==> src/rtl/alu_ccr_ctrl.sv <==
// Condition-code register for the execute-stage ALU: selective flag update, jump
// evaluation with flag consume, and a shadow stack that saves/restores the CCR across interrupts.
module alu_ccr_ctrl #(
  parameter int DEPTH = 2,
  parameter int PTR_W = 2
) (
  input  logic       clk,
  input  logic       reset,
  input  logic       en,
  input  logic [5:0] alu_fun,
  input  logic [3:0] alu_flags,
  input  logic       cond_valid,
  input  logic [1:0] cond_sel,
  input  logic       int_save,
  input  logic       int_restore,
  output logic [3:0] ccr,
  output logic       carry_in,
  output logic       branch_taken,
  output logic       shadow_full,
  output logic       shadow_err
);

  typedef enum logic [1:0] {
    SEL_Z   = 2'b00,
    SEL_N   = 2'b01,
    SEL_C   = 2'b10,
    SEL_JMP = 2'b11
  } cond_sel_e;

  localparam logic [3:0] MASK_ALL  = 4'b1111;
  localparam logic [3:0] MASK_ZN   = 4'b0011;
  localparam logic [3:0] MASK_C    = 4'b0100;
  localparam logic [PTR_W-1:0] PTR_FULL = PTR_W'(DEPTH);

  logic [3:0]       ccr_q, ccr_d;
  logic [PTR_W-1:0] ptr_q, ptr_d;
  logic [3:0]       stack_q [DEPTH];
  logic [3:0]       stack_d [DEPTH];
  logic             err_q, err_d;

  logic [3:0] wr_mask, wr_val, clr_mask, ccr_exec, pop_val;
  logic       flag_hit, stack_empty, push_ok, pop_ok;
  cond_sel_e  sel;

  // Flag write mask per ALU function; SETC/CLRC force the carry value themselves.
  always_comb begin
    wr_mask = '0;
    wr_val  = alu_flags;
    unique case (alu_fun)
      6'd2, 6'd3, 6'd16, 6'd17: wr_mask = MASK_ALL;
      6'd5, 6'd14, 6'd15, 6'd22: wr_mask = MASK_ZN;
      6'd6, 6'd7:               wr_mask = MASK_C;
      6'd8: begin
        wr_mask   = MASK_C;
        wr_val[2] = 1'b1;
      end
      6'd9: begin
        wr_mask   = MASK_C;
        wr_val[2] = 1'b0;
      end
      default: wr_mask = '0;
    endcase
    if (!en) wr_mask = '0;
  end

  assign sel = cond_sel_e'(cond_sel);

  always_comb begin
    unique case (sel)
      SEL_Z:   flag_hit = ccr_q[0];
      SEL_N:   flag_hit = ccr_q[1];
      SEL_C:   flag_hit = ccr_q[2];
      default: flag_hit = 1'b1;
    endcase
  end

  assign branch_taken = reset & en & cond_valid & flag_hit;

  // Clear is applied before the ALU write so a same-cycle ALU write of the tested bit wins.
  always_comb begin
    clr_mask = '0;
    if (branch_taken && sel != SEL_JMP) clr_mask[cond_sel] = 1'b1;
    ccr_exec = ((ccr_q & ~clr_mask) & ~wr_mask) | (wr_val & wr_mask);
  end

  assign stack_empty = (ptr_q == '0);
  assign shadow_full = (ptr_q == PTR_FULL);
  assign push_ok     = int_save & ~int_restore & ~shadow_full;
  assign pop_ok      = int_restore & ~int_save & ~stack_empty;
  assign err_d       = (int_save & int_restore)
                     | (int_save & ~int_restore & shadow_full)
                     | (int_restore & ~int_save & stack_empty);

  always_comb begin
    pop_val = '0;
    for (int i = 0; i < DEPTH; i++) begin
      if (ptr_q == PTR_W'(i + 1)) pop_val = stack_q[i];
    end
  end

  // NOTE: every variable assigned in always_comb gets a default first, so no latch is inferred.
  always_comb begin
    stack_d = stack_q;
    ptr_d   = ptr_q;
    ccr_d   = ccr_exec;
    if (push_ok) begin
      ptr_d = ptr_q + 1'b1;
      for (int i = 0; i < DEPTH; i++) begin
        if (ptr_q == PTR_W'(i)) stack_d[i] = ccr_q;
      end
    end else if (pop_ok) begin
      ptr_d = ptr_q - 1'b1;
      ccr_d = pop_val;
    end
  end

  // NOTE: the shadow stack is only DEPTH entries and must read as zero after reset, so it is reset like any register.
  always_ff @(posedge clk or negedge reset) begin
    if (!reset) begin
      ccr_q <= '0;
      ptr_q <= '0;
      err_q <= 1'b0;
      for (int i = 0; i < DEPTH; i++) stack_q[i] <= '0;
    end else begin
      // NOTE: sequential state uses non-blocking assignments so all registers update together.
      ccr_q   <= ccr_d;
      ptr_q   <= ptr_d;
      err_q   <= err_d;
      stack_q <= stack_d;
    end
  end

  assign ccr        = ccr_q;
  assign carry_in   = ccr_q[2];
  assign shadow_err = err_q;

endmodule

==> config.mk <==
export PLATFORM = ihp-sg13g2
export DESIGN_NAME = alu_ccr_ctrl
export DESIGN_NICKNAME = d
export VERILOG_FILES = /design/src/rtl/alu_ccr_ctrl.sv
export SDC_FILE = /design/constraint.sdc
export NUM_CORES = 1
export LEC_CHECK = 0
export BUFFER_PORTS_ARGS = -buffer_cell sg13g2_buf_4
export CAP_MARGIN = 0
export CORE_UTILIZATION = 43
export DETAILED_ROUTE_END_ITERATION = 10
export PLACE_DENSITY = 0.7
export SKIP_LAST_GASP = 1
export SLEW_MARGIN = 30
export SYNTH_ARGS = -nofsm -noshare
export SYNTH_HDL_FRONTEND = slang
export SYNTH_SLANG_ARGS = --single-unit
==> constraint.sdc <==
create_clock -name clk -period 0.8 [get_ports clk]
set_input_delay 0.08 -clock clk [delete_from_list [all_inputs] [get_ports clk]]
set_output_delay 0.08 -clock clk [all_outputs]
set_load 0.02 [all_outputs]
* Yosys cells after proc, flatten, opt, wreduce, memory -nomap -nowiden
Index checks and enable logic that the tools add are counted.
** Cells by class
- Eq/ne operators :: 17
- Reduce and logical (&&, ||, !) cells :: 10
- Add/sub/neg operators :: 2
- Multiplexer cells :: 13
- $lt $le $gt $ge :: 2
- Bitwise gates (word level) :: 22
** Operators with widths (count)
- 6-bit by 4-bit equality test with 1-bit output, second input constant :: 4
- 4-bit two-way mux :: 6
- 6-bit by 3-bit equality test with 1-bit output, second input constant :: 3
- 6-bit by 5-bit equality test with 1-bit output, second input constant :: 3
- 4-bit bitwise AND :: 3
- 6-bit by 2-bit equality test with 1-bit output, second input constant :: 2
- 4-bit one-hot mux with 3 select lines :: 1
- 4-bit OR reduction :: 3
- 1-bit bitwise AND :: 10
- 4-bit NOT :: 2
- 2-bit by 1-bit equality test with 1-bit output, second input constant :: 2
- 2-bit equality test, second input constant :: 2
- 2-bit zero test :: 2
- 2-bit two-way mux :: 2
- 1-bit NOT :: 4
- 4-bit bitwise OR :: 1
- 2-bit AND reduction :: 2
- 2-bit by 3-bit less-than comparator with 1-bit output, second input constant :: 1
- 1-bit one-hot mux with 3 select lines :: 1
- 2-bit by 1-bit adder with 2-bit output, second input constant :: 1
- 1-bit demux with 2-bit select :: 1
- 2-bit by 1-bit >= comparator with 1-bit output, second input constant :: 1
- 1-bit logical AND :: 2
- 2-bit != test, second input constant :: 1
- other kinds (5) :: 6
** Word-level totals
- Bits in registers :: 15
- Word-level logic and storage cells :: 71
- Output and inout bits :: 8
- Input bits :: 18

* Longest topological paths before layout
Gate-level depths: netlist (run 1).
- Word-level depth :: 11
- Depth in mapped cells :: 6

* Worst setup path before layout (run 1)
Ideal clock, no wire load.
- Kind :: register to register
- Start point :: register ptr_q[0]
- End point :: register ccr_q[0], in the netlist ccr[0]
- Data arrival time :: 0.742 ns
- Stages on the path, launching flop included :: 7
- Buffers on the path :: 1
- Clock period less this slack :: 0.869 ns
- Setup slack :: -0.069 ns
- Data required time :: 0.673 ns
- Cell sequence :: dfrbpq_1 > buf_8 > nor2b_1 > a22oi_1 > nor2_1 > a21oi_1 > o21ai_1
** RTL lines
- start: declaration :: line 36 : logic [PTR_W-1:0] ptr_q, ptr_d;
- start signal: assignment :: line 127 : ptr_q <= ptr_d;
- 2-bit equality test * :: line 87 : assign shadow_full = (ptr_q == PTR_FULL);
- net shadow_full :: line 19 : output logic shadow_full,
- 4-bit two-way mux or 1-bit NOT (tied branches) :: line 97, 88
- 4-bit two-way mux or 1-bit bitwise AND (tied branches) :: line 111, 88
- 4-bit two-way mux * :: line 106 : if (push_ok) begin
- net ccr_d[0] :: line 35 : logic [3:0] ccr_q, ccr_d;
- end signal: assignment :: line 126 : ccr_q <= ccr_d;
- end: declaration :: line 35
Mark *: on every way through the listed nets, which the timed path passes. The rest lies on a longest branch.
A chain may end at the register's enable or synchronous reset.

* Worst setup path after layout (run 1)
- Start point :: register ccr_q[0], in the netlist ccr[0]
- End point :: output port branch_taken
** On the way
- Word-level cells in the longest chain between the ends :: 2
** RTL lines
- 1-bit one-hot mux with 3 select lines :: line 69 : unique case (sel)
- 1-bit bitwise AND :: line 77 : assign branch_taken = reset & en & cond_valid & flag_hit;
- end: declaration :: line 18 : output logic branch_taken,
Every way passes these cells.

==> results of run 1 <==
==> area by class of cell <==
type,instances,area (µm²)
fill,196,1410
multi-input combinational,83,933
timing repair buffer,54,640
sequential,15,742
inverter,5,29.0
clock buffer,5,45.4
clock inverter,1,5.44
==> logic make-up after synthesis <==
family / Yosys count / share of synthesized area, %
AOI/OAI and AO/OA: 20 / 11.7
xor gates and xnor gates: 1 / 0.845
buffers and inverters: 8 / 4.22
DFF: 15 / 42.8
muxes: 10 / 10.6
and+or+nand+nor: 52 / 29.9
==> repair_timing <==
item	in CTS	in global routing
gates cloned	0	0
resized for setup	13	5
endpoints found under the setup margin	16	16
setup buffers	3	5
pin swaps	2	5
hold buffers	0	0
==> how the worst max path moves through the flow <==
stage | cells after the start | to | slack [ps] | from
floorplan | 5 | ccr[2] | 40 | alu_fun[2]
global placement | 6 | ccr[2] | -50 | alu_fun[2]
detailed placement | 6 | ccr[2] | -70 | alu_fun[2]
CTS | 5 | branch_taken | -50 | ccr[0]
global route | 5 | branch_taken | -130 | ccr[0]
finish | 5 | branch_taken | -60 | ccr[0]
==> cell usage after synthesis (all sizes together) <==
cell	count	area share, %
a21o	1	0.74
a21oi	8	4.5
a221oi	1	0.84
a22oi	3	1.9
and2	1	0.53
buf	3	2.6
dfrbpq	15	43
inv	5	1.6
mux2	10	11
nand2	9	4.0
nand2b	8	5.5
nand3	4	2.1
nand3b	3	2.2
nor2	10	4.4
nor2b	4	2.1
nor3	9	6.0
nor4	2	1.9
o21ai	7	3.7
or2	2	1.1
xnor2	1	0.84
==> worst max-delay path, cell delays in order, from the launching register on <==
cell,delay [ps]
dfrbpq_2,200
inv_2,40
o21ai_1,80
nor2_1,60
nor3_2,90
buf_4,120
==> sequential cells by signal, summed over array words and instances (netlist names) <==
name / cells
stack_q: 8
ptr_q: 2
ccr: 4
shadow_err: 1
==> routing by layer <==
layer	vias to the layer above	part of all wire (%)	global-route usage [%]
Metal2	391	58	13.6
Metal5	-	0	0
Metal4	0	0.94	0
Metal1	496	-	-
Metal3	6	41	8.43
==> power by group through the flow <==
stage	clock network [W]	registers [W]	logic (W)
2_1_floorplan	0	0.00160	0.000444
3_3_place_gp	0	0.00160	0.000799
3_5_place_dp	0	0.00161	0.000812
4_1_cts	0.000303	0.00160	0.000873
5_1_grt	0.000335	0.00162	0.00103
6_report	0.000296	0.00160	0.000951
==> through the flow <==
stage / TNS (ps) / instances / worst slack [ps] / hold WS [ps] / util (%)
final: -106 / 163 / -60.2 / 60.5 / 63.0
after global routing: -509 / 163 / -131 / 49.6 / 63.0
after CTS: -78.9 / 158 / -51.3 / 56.9 / 61.3
after detailed placement: -258 / 150 / -74.1 / 255 / 58.3
after global placement: -159 / 150 / -45.0 / 259 / 58.3
after floorplan: 0 / 106 / 44.9 / 176 / -
==> results.toml, run 1 <==
[run_status]
run_status = "finished, violations left"
violations = "negative setup slack"

[power_and_ir_drop]
p_switching_w = 0.000726
p_sw_share_pct = 25.5
clock_power_share_pct = 10.4
p_seq_share_pct = 56.1
power-per-cell-area_mw_per_mm2 = 1190
comb_power_share_pct = 33.4
p_leak_nw = 106
p_int_w = 0.00212
peakVddDrop_mv = 9.53
power.total_w = 0.00284

[drt]
route.detailed.drc = 0
routed_wl_um = 3520
via_count = 893
detail_route.vias_per_cell = 5.48
wl_per_cell_um = 21.6
drt_iter0_drc = 73
drtAntennaViolNets = 0
drtPass1Iterations = 4
metal2Wirelength_um = 2050
wl_metal3_um = 1440
metal4_length_um = 33

[final_layout]
fin_nets = 182
final_cell_area_mm2 = 0.00240
area_growth_pct = 39.4
antennaDiodeCount = 0
drive_gt1_share_pct = 36.2
final_cell_mix = "buf_4 (24), buf_1 (21), dfrbpq_1 (11)"
final_common_cell = "buf_4"

[worst_setup_path]
r2r_end = "ccr[1]"
r2r_setup_slack_ps = -10
path_class = "reg2out"
rr_worst_depth = 6
crit_fanout = 3
timing.rr.start = "ptr_q[1]"
cp.arrival_ps = 780
endpoint_kind = "primary output"
critical_path.startpoint_type = "register"
required_ps = 720

[cts]
cts_buffer_depth = 2
clock-root-buffer = "buf_2"
numCtsBuffers = 5
cts_tree = "built"
cts_sinks = 15
clk_pin_slew_ps = 50
clock_latency_ps = 180
htreeDepth = 2

[logic_synthesis]
syn-cell-area_mm2 = 0.00172
ys_seq_area_share_pct = 42.8
syn_nets = 124
syn-instance-count = 106
synth.avg_cell_area_um2 = 16.2
synth_cell_type_count = 28
ys_warn_count = 1
ys_seq_elements = 15

[floorplanning]
rows = 16
core_mm2 = 0.00380
die_h_um = 98.2
tapcell.inserted = 0
dieArea_mm2 = 0.00965
io_pins = 26
fp.dieW_um = 98.2
start_util_pct = 45.2

[hold_path]
hold_end = "ccr[0]"
holdCritStartpoint = "alu_flags[0]"
holdPathStages = 3
hold_class = "in2reg"

[placement]
io_buffers = 25
post_dp_cell_area_mm2 = 0.00222
hpwl_um = 2740
gp_congestion = 0.507

[sta]
finClkSkew_ps = 8.46
worstMarginPinSlew_ps = 224
period_needed_ps = 860
slew_violations = 0
slew_headroom_pct = 91.1
fmax_ghz = 1.16
fin_ws_ps = -60.2
period_share_pct = 108
rsz0062_at_grt = "true"
hold_viol_final = 0
drv_fanout = 0
setup_viol = 8

[global_routing]
grt_overflow = 0
grt_pass1_wl_um = 5430
grtUsageTotal_pct = 5.35
grt_max_degree = 9
antenna_found_initial = 0
grt_pass1_vias = 910

[job]
maxCapViolCount = 0
(Power assumes the default switching activity.)
==> run 2: changes to the inputs <==
Settings changed: CORE_MARGIN from default to 24, CTS_BUF_LIST from default to sg13g2_buf_4 sg13g2_buf_8.
==> run 2 against run 1 <==
Against the previous run:
- the run still ends with negative setup slack unresolved
- critical endpoint unchanged
- critical path type unchanged
- non-clock buffer count grew 1
- power grew 5.5%
- largest power group unchanged
- final cell count grew 0.61%
- clock skew shrank 6.1 ps
- routed wire length grew 7.0%
- register-to-register slack is essentially flat
- combinational power grew 3.7%
- final area grew 2.5%
==> results.toml, run 2 (synthesis gave the netlist of run 1 again) <==
[run_status]
run_status = "finished, violations left"
violations = "negative setup slack"

[global_routing]
metal2_usage_pct = 11.2
grtUsagemetal3_pct = 6.34
grt_overflow = 0
grt_pass1_vias = 904
grt_pass1_wl_um = 5650
grt_max_degree = 9
grt_use_metal4_pct = 0
antenna_found_initial = 0
busiest_layer = "Metal2"
grtUsageTotal_pct = 4.24

[cts]
cts_sinks = 15
clock_latency_ps = 180
numCtsBuffers = 5
clk_pin_slew_ps = 40
htreeDepth = 2
clock-root-buffer = "buf_4"
cts_buffer_depth = 2
cts_tree = "built"

[worst_setup_path]
critical_path.startpoint_type = "register"
path_class = "reg2out"
required_ps = 720
crit_fanout = 2
critPathMaxStageDelay_ps = 200
worst_path_max_delay_cell = "dfrbpq_2"
endpoint_kind = "primary output"
cp.arrival_ps = 750
path_cells = "inv_4 > o21ai_1 > nor2_1 > nor3_2 > buf_4"

[placement]
gp_congestion = 0.501
hpwl_um = 2930
dp_slack_ps = -62.8
post_dp_cell_area_mm2 = 0.00221
io_buffers = 25

[drt]
drt_iter0_drc = 64
route.detailed.drc = 0
drtPass1Iterations = 4
wl_per_cell_um = 23.0
detail_route.vias_per_cell = 5.65
routed_wl_um = 3770
via_count = 926
drtAntennaViolNets = 0

[sta]
rsz0062_at_grt = "true"
finClkSkew_ps = 2.39
slew_violations = 0
period_share_pct = 104
hold_viol_final = 0
worstMarginPinSlew_ps = 224
period_needed_ps = 832
setup_viol = 2
slew_headroom_pct = 91.1
fmax_ghz = 1.20
fin_ws_ps = -31.9
drv_fanout = 0

[final_layout]
final_cell_area_mm2 = 0.00245
largest_reg_flops = 8
regMostFlops = "stack_q"
drive_gt1_share_pct = 37.8
final_common_cell = "buf_4"
area_growth_pct = 42.9
multi_input_area_um2 = 947
seq_area_um2 = 742
nFillCells = 211
fin_nets = 183
antennaDiodeCount = 0
final_cell_mix = "buf_4 (30), buf_1 (21), dfrbpq_1 (11)"

[hold_path]
hold_class = "in2reg"

[floorplanning]
core_mm2 = 0.00380
fp.dieW_um = 111
rows = 16
start_util_pct = 45.2
io_pins = 26
tapcell.inserted = 0
die_h_um = 111
dieArea_mm2 = 0.0124

[power_and_ir_drop]
clock_power_share_pct = 13.6
peakVddDrop_mv = 5.08
p_switching_w = 0.000757
p_seq_share_pct = 53.5
power-per-cell-area_mw_per_mm2 = 1220
p_int_w = 0.00224
comb_power_share_pct = 32.9
p_leak_nw = 100
p_sw_share_pct = 25.2

[job]
maxCapViolCount = 0
[run 2: timing repair]
action | 4_1_cts | 5_1_grt
hold endpoints to repair | 0 | 0
hold buffers | 0 | 0
endpoints found under the setup margin | 4 | 13
gates cloned | 0 | 0
resized for setup | 6 | 10
setup buffers | 3 | 9
pin swaps | 3 | 6
[run 2: worst paths after layout]
| kind | from | slack, ps | cells past startpoint | to |
|---|---|---|---|---|
| setup reg to reg | ptr_q[0] | 0 | 7 | ccr[0] |
| setup / recovery | ccr[0] | -30 | 5 | branch_taken |
| hold reg to reg | stack_q[0] | 310 | 2 | stack_q[0] |
| hold / removal | int_save | 70 | 3 | shadow_err |
| max in group asynchronous | reset | 280 | 3 | ptr_q[0] |
| min in group asynchronous | reset | 220 | 2 | ccr[1] |
[run 2: area by class of cell]
cell class,instances,area share (%)
Clock buffer,5,2.96
Clock inverter,1,0.222
Inverter,5,1.33
Multi-Input combinational cell,83,38.6
Sequential cell,15,30.2
Timing Repair Buffer,55,26.7
[run 2: per-stage QoR]
stage | TNS, ps | utilization [%] | total power [W] | std cells | hold slack (ps)
global placement | -71.4 | 58.1 | 0.00240 | 146 | 257
CTS | -152 | 61.5 | 0.00288 | 155 | 70.5
floorplan | 0 | - | 0.00205 | 106 | 176
finish | -33.5 | 64.6 | 0.00300 | 164 | 74.0
detailed placement | -137 | 58.1 | 0.00242 | 146 | 261
global route | -287 | 64.6 | 0.00317 | 164 | 75.7
[run 2: power by group through the flow]
stage	Combinational, W	Sequential (W)	Clock, W
final	0.000986	0.00160	0.000409
after global routing	0.00108	0.00164	0.000444
after detailed placement	0.000819	0.00160	0
after CTS	0.000872	0.00160	0.000412
after global placement	0.000803	0.00159	0
after floorplan	0.000444	0.00160	0
[run 2: worst max-delay path: cells and delay by family (launching register included)]
kind	cells	cell delay [ps]
and+or+nand+nor	2	130
DFF	1	200
AOI/OAI and AO/OA	1	90
buffers and inverters	2	150
[run 2: per-layer routing]
metal | up-vias | share of wire, % | wire, µm
Metal1 | 500 | - | -
Metal2 | 414 | 58 | 2170
Metal3 | 12 | 41 | 1540
Metal4 | 0 | 1.4 | 54
Metal5 | - | 0 | 0
==> run 3: changes to the inputs <==
Settings changed: PLACE_DENSITY 0.7 to 0.68.
Clock period 0.8 ns to 0.95 ns, I/O delays scaled along.
==> run 3 against run 2 <==
Against the previous run:
- the run now ends clean
- sequential cell count unchanged
- combinational power shrank 35%
- via count shrank 12%
- critical path depth fell by 1
- final cell count down 15%
==> results.toml, run 3 (synthesis gave the netlist of run 1 again) <==
[worst_setup_path]
path_buf_inv = 1
critical_path.startpoint_type = "register"
crit_fanout = 7
path_class = "reg2reg"
critPathMaxStageDelay_ps = 230
r2r_setup_slack_ps = 70
timing.rr.start = "ptr_q[1]"
path_depth = 4
worst_path_max_delay_cell = "dfrbpq_1"
required_ps = 1010
path_cells = "buf_1 > nor2_2 > nand2_2 > mux2_1"
crit_family = "flip-flops"
r2r_end = "stack_q[1]"
cp.arrival_ps = 950
endpoint_kind = "register"
rr_worst_depth = 4

[sta]
period_needed_ps = 882
tns_ps = 0
whs_ps = 90.7
slew_violations = 0
finClkSkew_ps = 4.34
rsz0062_at_grt = "false"
slew_headroom_pct = 91.4
worstMarginPinSlew_ps = 216
drv_fanout = 0
setup_viol = 0
period_share_pct = 92.8
fmax_ghz = 1.13
hold_viol_final = 0

[final_layout]
final_common_cell = "buf_4"
regMostFlops = "stack_q"
drive_gt1_share_pct = 33.8
fin_nets = 158
final_cell_mix = "buf_4 (30), dfrbpq_1 (13), mux2_1 (10)"
largest_reg_flops = 8
antennaDiodeCount = 0
area_growth_pct = 26.3
fin_util_pct = 57.1

[cts]
clock-root-buffer = "buf_4"
clk_pin_slew_ps = 40
cts-resized-gates = 1
htreeDepth = 2
numCtsBuffers = 5
clock_latency_ps = 180
cts_tree = "built"
cts_setup_buffers = 0
hold_buffers = 0
cts_buffer_depth = 2
cts_sinks = 15

[placement]
io_buffers = 25
hpwl_um = 2740
gp_congestion = 0.502

[global_routing]
antenna_found_initial = 0
grt_max_degree = 9
metal2_usage_pct = 9.49
grt_overflow = 0
grt_pass1_wl_um = 5310
grtUsagemetal3_pct = 6.46
busiest_layer = "Metal2"
grt_use_metal4_pct = 0
grtUsageTotal_pct = 3.90
grt_pass1_vias = 857

[floorplanning]
fp.dieW_um = 111
io_pins = 26
rows = 16
die_h_um = 111
start_util_pct = 45.2
tapcell.inserted = 0
dieArea_mm2 = 0.0124
core_mm2 = 0.00380

[hold_path]
hold_class = "in2reg"
holdPathStages = 3
holdCritStartpoint = "alu_flags[0]"
hold_end = "ccr[0]"

[power_and_ir_drop]
power-per-cell-area_mw_per_mm2 = 1070
p_leak_nw = 117
peakVddDrop_mv = 16.5
power.total_w = 0.00233

[job]
maxCapViolCount = 0

[drt]
detail_route.vias_per_cell = 5.86
routed_wl_um = 3330
route.detailed.drc = 0
drtAntennaViolNets = 0
via_count = 815
wl_per_cell_um = 23.9
drt_iter0_drc = 52
drtPass1Iterations = 4

[run_status]
run_status = "complete, no violations"
-- run 3: layout make-up --
cell class | instances | area (µm²)
fillers | 204 | 1630
multi-input cells | 83 | 925
flip-flops and latches | 15 | 738
repair buffers | 30 | 399
clock buffers | 5 | 72.6
inverters | 5 | 29.0
clock inverters | 1 | 5.44
-- run 3: power breakdown --
part / total, W / switching (W) / internal, W
Clock: 0.000339 / 0.000144 / 0.000195
Sequential: 0.00135 / 0.000134 / 0.00122
Combinational: 0.000638 / 0.000292 / 0.000346
-- run 3: metal layers --
| metal | vias up | wire (µm) | part of all wire, % |
|---|---|---|---|
| Metal1 | 447 | - | - |
| Metal2 | 349 | 1710 | 51 |
| Metal5 | - | 0 | 0 |
| Metal3 | 19 | 1540 | 46 |
| Metal4 | 0 | 73 | 2.2 |
-- run 3: worst register-to-register path, stage by stage, from the launching register on --
cell      delay [ps]
dfrbpq_1         230
buf_1            160
nor2_2           100
nand2_2          120
mux2_1           160
-- run 3: stage by stage --
stage,setup WS (ps),area [µm²],instances
finish,68.5,2170,139
global route,0.650,2170,139
global placement,57.8,2070,133
detailed placement,41.9,2070,133
CTS,18.5,2160,139
floorplan,81.2,1720,106
-- run 3: worst max path at each step --
stage	start	slack [ps]	endpoint
3_5_place_dp	alu_fun[2]	40	ccr[2]
5_1_grt	ccr[0]	0.7	branch_taken
2_1_floorplan	ptr_q[0]	80	ccr[0]
4_1_cts	ccr[0]	20	branch_taken
6_report	ptr_q[1]	70	stack_q[1]
3_3_place_gp	alu_fun[2]	60	ccr[2]
